--- src/rtl/cp0_exc_ctrl_if.sv ---
// Commit-point bundle between the P7 pipeline and the CP0 exception responder.
// The pipeline drives the master side; cp0_exc_ctrl sits on the slave side.
interface cp0_exc_ctrl_if #(
  parameter int HWINT_W = 6
);
  logic [4:0]         cp0_addr;
  logic               cp0_we;
  logic [31:0]        cp0_wdata;
  logic [31:0]        cp0_rdata;
  logic [31:0]        cp0_pc;
  logic               cp0_bd;
  logic [4:0]         cp0_exc;
  logic [HWINT_W-1:0] cp0_hwint;
  logic               cp0_exl_clr;
  logic               cp0_req;
  logic [31:0]        cp0_epc;

  modport master (
    output cp0_addr, cp0_we, cp0_wdata, cp0_pc, cp0_bd, cp0_exc, cp0_hwint, cp0_exl_clr,
    input  cp0_rdata, cp0_req, cp0_epc
  );

  modport slave (
    input  cp0_addr, cp0_we, cp0_wdata, cp0_pc, cp0_bd, cp0_exc, cp0_hwint, cp0_exl_clr,
    output cp0_rdata, cp0_req, cp0_epc
  );
endinterface

--- src/rtl/cp0_exc_ctrl.sv ---
// Coprocessor-0 exception responder: decides exception/interrupt entry,
// holds SR/Cause/EPC, serves mfc0/mtc0 and supplies EPC for eret.
module cp0_exc_ctrl #(
  parameter logic [31:0] PRID    = 32'h0000_7000,
  parameter int          HWINT_W = 6
) (
  input  logic              clk,
  input  logic              rst,
  cp0_exc_ctrl_if.slave     bus
);

  localparam logic [4:0] ADDR_SR    = 5'd12;
  localparam logic [4:0] ADDR_CAUSE = 5'd13;
  localparam logic [4:0] ADDR_EPC   = 5'd14;
  localparam logic [4:0] ADDR_PRID  = 5'd15;

  logic [HWINT_W-1:0] im_reg;
  logic               exl_reg;
  logic               ie_reg;
  logic               bd_reg;
  logic [HWINT_W-1:0] ip_reg;
  logic [4:0]         exc_code_reg;
  logic [31:0]        epc_reg;

  logic [HWINT_W-1:0] pend;
  logic               int_req;
  logic               exc_req;
  logic               req;
  logic [31:0]        sr_word;
  logic [31:0]        cause_word;

  // A line is pending only when its mask bit is set.
  genvar gi;
  generate
    for (gi = 0; gi < HWINT_W; gi++) begin : g_pend
      assign pend[gi] = bus.cp0_hwint[gi] & im_reg[gi];
    end
  endgenerate

  assign int_req = !exl_reg && ie_reg && (|pend);
  assign exc_req = !exl_reg && (bus.cp0_exc != 5'd0);
  assign req     = int_req || exc_req;

  always_comb begin
    sr_word                  = '0;
    sr_word[10 +: HWINT_W]   = im_reg;
    sr_word[1]               = exl_reg;
    sr_word[0]               = ie_reg;
    cause_word               = '0;
    cause_word[31]           = bd_reg;
    cause_word[10 +: HWINT_W] = ip_reg;
    cause_word[6:2]          = exc_code_reg;
  end

  always_comb begin
    case (bus.cp0_addr)
      ADDR_SR:    bus.cp0_rdata = sr_word;
      ADDR_CAUSE: bus.cp0_rdata = cause_word;
      ADDR_EPC:   bus.cp0_rdata = epc_reg;
      ADDR_PRID:  bus.cp0_rdata = PRID;
      default:    bus.cp0_rdata = '0;
    endcase
  end

  assign bus.cp0_req = req;
  assign bus.cp0_epc = epc_reg;

  always_ff @(posedge clk or negedge rst) begin
    if (!rst) begin
      im_reg       <= '0;
      exl_reg      <= 1'b0;
      ie_reg       <= 1'b0;
      bd_reg       <= 1'b0;
      ip_reg       <= '0;
      exc_code_reg <= '0;
      epc_reg      <= '0;
    end else begin
      ip_reg <= bus.cp0_hwint;
      if (req) begin
        // Entry swallows any mtc0 or eret presented in the same cycle.
        exl_reg      <= 1'b1;
        bd_reg       <= bus.cp0_bd;
        exc_code_reg <= int_req ? 5'd0 : bus.cp0_exc;
        epc_reg      <= bus.cp0_bd ? bus.cp0_pc - 32'd4 : bus.cp0_pc;
      end else begin
        if (bus.cp0_we && bus.cp0_addr == ADDR_SR) begin
          im_reg  <= bus.cp0_wdata[10 +: HWINT_W];
          exl_reg <= bus.cp0_wdata[1];
          ie_reg  <= bus.cp0_wdata[0];
        end
        if (bus.cp0_we && bus.cp0_addr == ADDR_EPC) begin
          epc_reg <= bus.cp0_wdata;
        end
        // Placed after the SR write so eret wins for EXL.
        if (bus.cp0_exl_clr) begin
          exl_reg <= 1'b0;
        end
      end
    end
  end

endmodule

--- src/flat_wrapper.sv ---
// flat-port wrapper written by rule: the top's interface ports become plain ports
module cp0_exc_ctrl_flat 
#(
  parameter logic [31:0] PRID    = 32'h0000_7000,
  parameter int          HWINT_W = 6
)
  (clk, rst, bus_cp0_addr, bus_cp0_we, bus_cp0_wdata, bus_cp0_pc, bus_cp0_bd, bus_cp0_exc, bus_cp0_hwint, bus_cp0_exl_clr, bus_cp0_rdata, bus_cp0_req, bus_cp0_epc);
  cp0_exc_ctrl_if #(.HWINT_W(HWINT_W)) bus_i ();
  input  logic clk;
  input  logic rst;
  input wire logic [$bits(bus_i.cp0_addr)-1:0] bus_cp0_addr;
  input wire logic [$bits(bus_i.cp0_we)-1:0] bus_cp0_we;
  input wire logic [$bits(bus_i.cp0_wdata)-1:0] bus_cp0_wdata;
  input wire logic [$bits(bus_i.cp0_pc)-1:0] bus_cp0_pc;
  input wire logic [$bits(bus_i.cp0_bd)-1:0] bus_cp0_bd;
  input wire logic [$bits(bus_i.cp0_exc)-1:0] bus_cp0_exc;
  input wire logic [$bits(bus_i.cp0_hwint)-1:0] bus_cp0_hwint;
  input wire logic [$bits(bus_i.cp0_exl_clr)-1:0] bus_cp0_exl_clr;
  output wire logic [$bits(bus_i.cp0_rdata)-1:0] bus_cp0_rdata;
  output wire logic [$bits(bus_i.cp0_req)-1:0] bus_cp0_req;
  output wire logic [$bits(bus_i.cp0_epc)-1:0] bus_cp0_epc;
  assign bus_i.cp0_addr = bus_cp0_addr;
  assign bus_i.cp0_we = bus_cp0_we;
  assign bus_i.cp0_wdata = bus_cp0_wdata;
  assign bus_i.cp0_pc = bus_cp0_pc;
  assign bus_i.cp0_bd = bus_cp0_bd;
  assign bus_i.cp0_exc = bus_cp0_exc;
  assign bus_i.cp0_hwint = bus_cp0_hwint;
  assign bus_i.cp0_exl_clr = bus_cp0_exl_clr;
  assign bus_cp0_rdata = bus_i.cp0_rdata;
  assign bus_cp0_req = bus_i.cp0_req;
  assign bus_cp0_epc = bus_i.cp0_epc;
  cp0_exc_ctrl #(.PRID(PRID), .HWINT_W(HWINT_W)) u_core (.clk(clk), .rst(rst), .bus(bus_i));
endmodule
--- config.mk ---
export PLATFORM = ihp-sg13g2
export DESIGN_NAME = cp0_exc_ctrl_flat
export DESIGN_NICKNAME = d
export VERILOG_FILES = /design/src/rtl/cp0_exc_ctrl_if.sv /design/src/rtl/cp0_exc_ctrl.sv /design/src/flat_wrapper.sv
export SDC_FILE = /design/constraint.sdc
export NUM_CORES = 1
export LEC_CHECK = 0
export BUFFER_PORTS_ARGS = -buffer_cell sg13g2_buf_2
export CORE_MARGIN = 24
export CORE_UTILIZATION = 55
export CTS_BUF_LIST = sg13g2_buf_4 sg13g2_buf_8
export CTS_CLUSTER_SIZE = 8
export DETAILED_ROUTE_END_ITERATION = 7
export PLACE_DENSITY = 0.95
export SYNTH_ARGS = -nofsm -noshare
export SYNTH_HDL_FRONTEND = slang
export SYNTH_SLANG_ARGS = --single-unit
--- constraint.sdc ---
create_clock -name clk -period 3.1 [get_ports clk]
set_input_delay 0.31 -clock clk [delete_from_list [all_inputs] [get_ports clk]]
set_output_delay 0.31 -clock clk [all_outputs]
set_load 0.05 [all_outputs]
==> flow_summary.ini, run 1 <==
[outcome]
outcome = complete, no violations

[critical_path]
path_class = in2out
worstReg2RegEnd = u_core.bus.cp0_epc[16]
required_ns = 2.79
ff2ff_path_depth = 8
crit_fanout = 8
critical_path_arrival_ns = 1.48
regToRegStartpoint = u_core.im_reg[4]
end_kind = primary output
worstSetupStartpoint = bus_cp0_addr[4]
endpoint = bus_cp0_rdata[22]
critPathLaunchType = primary input
ff2ff_setup_slack_ns = 1.64

[route]
dr_wl_metal4_um = 460
drt-pass1-iter-count = 4
metal3_length_um = 6870
vias_per_cell = 5.98
vias = 3113
routedWlPerCell_um = 29.6
wl_metal2_um = 8120
dr.max_layer_used = Metal4
dr.first_iter.drc_count = 180
drcViolationCount = 0
drt-total-wl_um = 15400
postRouteAntennaNets = 0

[floorplan]
initial_core_util_pct = 58.1
die_x_um = 152
nWellTaps = 0
coreArea_sq_mm = 0.0102
die_y_um = 152
die-area_sq_mm = 0.0230
pin_count = 150
row_count = 26

[grt]
grt_pass1_vias = 3222
grt_pass1_wl_um = 23300
track_usage_pct = 8.98
grt-ovfl-total = 0
grt_max_degree = 9
antenna_found_initial = 0

[sta]
post-route-min-period_ns = 1.79
fin_skew_ns = 0.00572
post-route-period-util_pct = 57.8
setup_viol = 0
tightest_slew_ns = 0.609
final_max_slew_viol_count = 0
setup_slack_ns = 1.31
relSlewSlack_pct = 75.7
max_freq_mhz = 558
drv_fanout = 0
setup_tns_ns = 0
rsz0062_at_grt = false
finalHoldViolations = 0

[final_layout]
drive_gt1_share_pct = 33.6
stdcell_count = 521
final_common_cell = buf_2
area_delta_synth_final_pct = 25.1
fillCellCount = 472
final_cell_mix = buf_2, dfrbpq_1, nand2_1, o21ai_1, mux2_1
final_nets = 604
antenna_cells = 0
final_design_area_no_fill_sq_mm = 0.00741
largest_reg_flops = 32

[clock_network]
cts.path.max_buffers = 2
clkTransAtPathRegs_ns = 0.05
insertion_delay_ns = 0.23
cts_root_buf = buf_4
cts_hold_buf = 0
cts_tree = built
cts_resized = 0
cts.sink_count = 52
numCtsBuffers = 9
h-tree-depth = 3
cts_setup_buffers = 0

[synth]
netlist-cell-type-count = 31
yosys_most_used_dff = dfrbpq_1
synth_area_sq_mm = 0.00592
synth-seq-cells = 52
synth-seq-area-share_pct = 43.0
avgSynthCellArea_sq_um = 16.9
synthesis.instances = 350
synth_fp_nets = 435
yosys_warnings = 1

[placement]
io_buffers = 149
routabilityCongestion = 0.603
place_area_sq_mm = 0.00725
dp_cells = 508
dp_hpwl_um = 13400
dpl_worst_slack_ns = 1.10

[pwr]
irDropWorstVdd_mv = 5.42
fin_total_pwr_mw = 2.71
leakage_nw = 221
p_per_area_mw_per_mm2 = 366

[min_path]
hold_start = bus_cp0_hwint[2]
hold_depth = 1
hp-class = in2reg

[flow_run]
max_cap_viol_count = 0
metal layers:
layer	track usage, %	vias to the layer above
Metal5	0	-
Metal4	0	0
Metal3	13.9	85
Metal1	-	1607
Metal2	23.1	1421
cells by family (layout without fill, tap and decap cells):
| family | after synthesis | in the layout | share of synthesized area (%) |
|---|---|---|---|
| AOI/OAI and AO/OA | 75 | 75 | 12.1 |
| xor gates and xnor gates | 25 | 25 | 6.13 |
| buffers and inverters | 34 | 205 | 5.24 |
| DFF | 52 | 52 | 43.0 |
| muxes | 40 | 40 | 12.3 |
| and+or+nand+nor | 124 | 124 | 21.2 |
worst max-delay path: stages:
cell	delay (ns)
buf_2	0.06
nand3b_1	0.24
nor3_2	0.17
buf_1	0.22
buf_1	0.20
and2_1	0.13
buf_2	0.15
layout make-up:
cell class	count	area (sq um)	area share, %
Timing Repair Buffer	181	1580	21.4
Multi-Input combinational cell	264	3060	41.4
Clock inverter	4	21.8	0.294
Inverter	11	59.9	0.808
Sequential cell	52	2550	34.4
Clock buffer	9	131	1.76
stage by stage:
step           hold slack, ns  utilization (%)
2_1_floorplan           0.262                -
3_3_place_gp            0.276             71.2
3_5_place_dp            0.280             71.2
4_1_cts                 0.165             72.7
5_1_grt                 0.147             72.7
6_report                0.176             72.7
worst min-delay path by stage:
stage                                   endpoint  slack (ns)
final                           u_core.ip_reg[2]        0.18
after global routing            u_core.ip_reg[2]        0.15
after CTS                       u_core.ip_reg[2]        0.17
after detailed placement  u_core.exc_code_reg[3]        0.28
after global placement    u_core.exc_code_reg[3]        0.28
after floorplan           u_core.exc_code_reg[0]        0.26
report_power, final:
part           internal [mW]  switching [mW]
Combinational          0.360           0.681
Sequential              1.28           0.139
Clock                  0.111           0.139
Total                   1.75           0.960
cells in the mapped netlist (5+ instances only):
library cell	instances	area, sq um
nand2_1	42	305
nor4_2	10	218
or2_1	6	54.4
a21oi_1	16	145
buf_4	8	116
buf_1	9	65.3
nor2b_1	9	81.6
nor4_1	5	54.4
xnor2_1	23	334
and2_1	20	181
nor2_1	5	36.3
buf_2	5	45.4
a22oi_1	16	174
o21ai_1	41	372
mux2_1	40	726
inv_1	11	59.9
dfrbpq_1	52	2550
nor3_1	8	72.6
nor3_2	5	81.6
(Power assumes the default switching activity.)
==> run 2, diff against run 1 <==
Settings changed: ABC_AREA set to 1, CORE_UTILIZATION 55 to 47, PLACE_DENSITY 0.95 to 0.87.
Clock period 3.1 ns to 1.5 ns, I/O delays scaled along.
==> run 2 against run 1 <==
Effect of this change: sequential share of layout area is 1.9 points lower; global-route usage is 0.30 points lower; via count is 18% higher; non-clock buffer count is 14 higher; clock skew is 0.0027 ns higher; critical path depth stayed put; hold slack worse by 0.084 ns; largest cell class unchanged; highest routed layer is now Metal5.
==> flow_summary.ini, run 2 <==
[critical_path]
crit_fanout = 7
path_class = reg2out
required_ns = 1.35
critPathLaunchType = register
critical_path_arrival_ns = 1.22
ff2ff_path_depth = 11
end_kind = primary output

[sta]
drv_fanout = 0
tightest_slew_ns = 0.230
setup_viol = 0
max_freq_mhz = 732
finalHoldViolations = 0
relSlewSlack_pct = 90.8
setup_tns_ns = 0
post-route-period-util_pct = 91.0
post-route-min-period_ns = 1.37
fin_skew_ns = 0.00840
rsz0062_at_grt = false
final_max_slew_viol_count = 0

[synth]
ys_top_cells_by_count = nand2_1, dfrbpq_1, inv_1, o21ai_1, nor2_1
yosys.area.top_type_share_pct = 40.9
synth-seq-area-share_pct = 40.9
synthTopCellsByArea = dfrbpq_1, nand2_1, o21ai_1
yosys_most_used_dff = dfrbpq_1
synth_most_common_cell = nand2_1
avgSynthCellArea_sq_um = 13.1
synthesis.instances = 477
yosys_warnings = 1
synth-seq-cells = 52
netlist-cell-type-count = 31
synth_fp_nets = 562
synth_top_area_cell = dfrbpq_1
synth_area_sq_mm = 0.00623

[pwr]
leakage_nw = 337
irDropWorstVdd_mv = 10.5
p_per_area_mw_per_mm2 = 796
fin_total_pwr_mw = 6.24

[min_path]
hp-class = in2reg
hold_depth = 3

[floorplan]
nWellTaps = 0
row_count = 29
coreArea_sq_mm = 0.0126
die-area_sq_mm = 0.0266
pin_count = 150
initial_core_util_pct = 49.6
die_y_um = 163
die_x_um = 163

[outcome]
outcome = complete, no violations

[route]
vias_per_cell = 5.53
wl_metal2_um = 8660
drt-total-wl_um = 17500
drcViolationCount = 0
vias = 3680
routedWlPerCell_um = 26.4
dr.first_iter.drc_count = 208
metal3_length_um = 8320
drt-pass1-iter-count = 4
postRouteAntennaNets = 0
dr_wl_metal4_um = 526

[grt]
grt_pass1_vias = 3778
grt_max_degree = 9
antenna_found_initial = 0
grt-ovfl-total = 0
grt_pass1_wl_um = 25800
track_usage_pct = 8.67

[clock_network]
h-tree-depth = 3
insertion_delay_ns = 0.24
cts_tree = built
cts.path.max_buffers = 2
numCtsBuffers = 9
cts_root_buf = buf_4
clkTransAtPathRegs_ns = 0.05
cts_setup_buffers = 0
cts.sink_count = 52

[final_layout]
final_nets = 748
final_cell_mix = buf_2, nand2_1, inv_1, dfrbpq_1, o21ai_1
fin_util_pct = 62.4
largest_reg_flops = 32
final_design_area_no_fill_sq_mm = 0.00784
area_delta_synth_final_pct = 25.8
drive_gt1_share_pct = 29.0
antenna_cells = 0
final_common_cell = buf_2

[flow_run]
max_cap_viol_count = 0

[placement]
routabilityCongestion = 0.585
io_buffers = 149
dp_hpwl_um = 14900
place_area_sq_mm = 0.00759
[run 2: logic make-up after synthesis]
kind of cell | synth area share [%]
AO/OA/AOI/OAI | 13.2
multiplexers | 0.291
buffers and inverters | 9.90
AND/OR/NAND/NOR | 35.0
flip-flops | 40.9
XOR/XNOR | 0.699
[run 2: final timing paths]
path | from | to | slack (ns)
worst min register to register | u_core.exc_code_reg[2] | u_core.exc_code_reg[2] | 0.31
worst min-delay path | bus_cp0_wdata[13] | u_core.im_reg[3] | 0.09
max in group asynchronous | rst | u_core.bus.cp0_epc[3] | 0.83
worst max-delay path | u_core.im_reg[0] | bus_cp0_req | 0.13
min in group asynchronous | rst | u_core.ie_reg | 0.18
worst max register to register | u_core.im_reg[0] | u_core.bus.cp0_epc[26] | 0.17
[run 2: area by class of cell]
| class | count | area [sq um] |
|---|---|---|
| Fill cell | 711 | 4730 |
| Multi-Input combinational cell | 349 | 3070 |
| Sequential cell | 52 | 2550 |
| Timing Repair Buffer | 195 | 1760 |
| Inverter | 56 | 316 |
| Clock buffer | 9 | 131 |
| Clock inverter | 4 | 21.8 |
[run 2: repair_timing]
action / 4_1_cts / 5_1_grt
endpoints found under the setup margin: 0 / 1
resized for setup: 0 / 1
hold buffers: 5 / 1
endpoints found under the hold margin: 5 / 1
[run 2: power by group]
group	total [mW]	switching (mW)	internal, mW
clock	0.535	0.305	0.230
sequential	2.96	0.252	2.71
combinational	2.74	1.81	0.938
total	6.24	2.36	3.88
[run 2: routing by layer]
layer   share of wire [%]  global-route usage, %  vias up
Metal1                  -                      -     1945
Metal2                 49                   20.5     1635
Metal3                 47                   14.7       98
Metal4                3.0                  0.103        2
Metal5               0.13                      0        -
[run 2: through the flow]
stage          cells  setup WS [ns]  hold WS (ns)
2_1_floorplan    477          0.360         0.182
3_3_place_gp     646          0.203         0.247
3_5_place_dp     646          0.147         0.247
4_1_cts          664         0.0802       0.00238
5_1_grt          665       0.000981        0.0738
6_report         665          0.134        0.0917
[run 2: worst max-delay path, cell delays in order (launching register included)]
cell,delay [ns]
dfrbpq_1,0.20
nand2_1,0.04
nand3_1,0.10
o21ai_1,0.13
nand2_1,0.12
buf_2,0.14
buf_1,0.11
buf_2,0.15
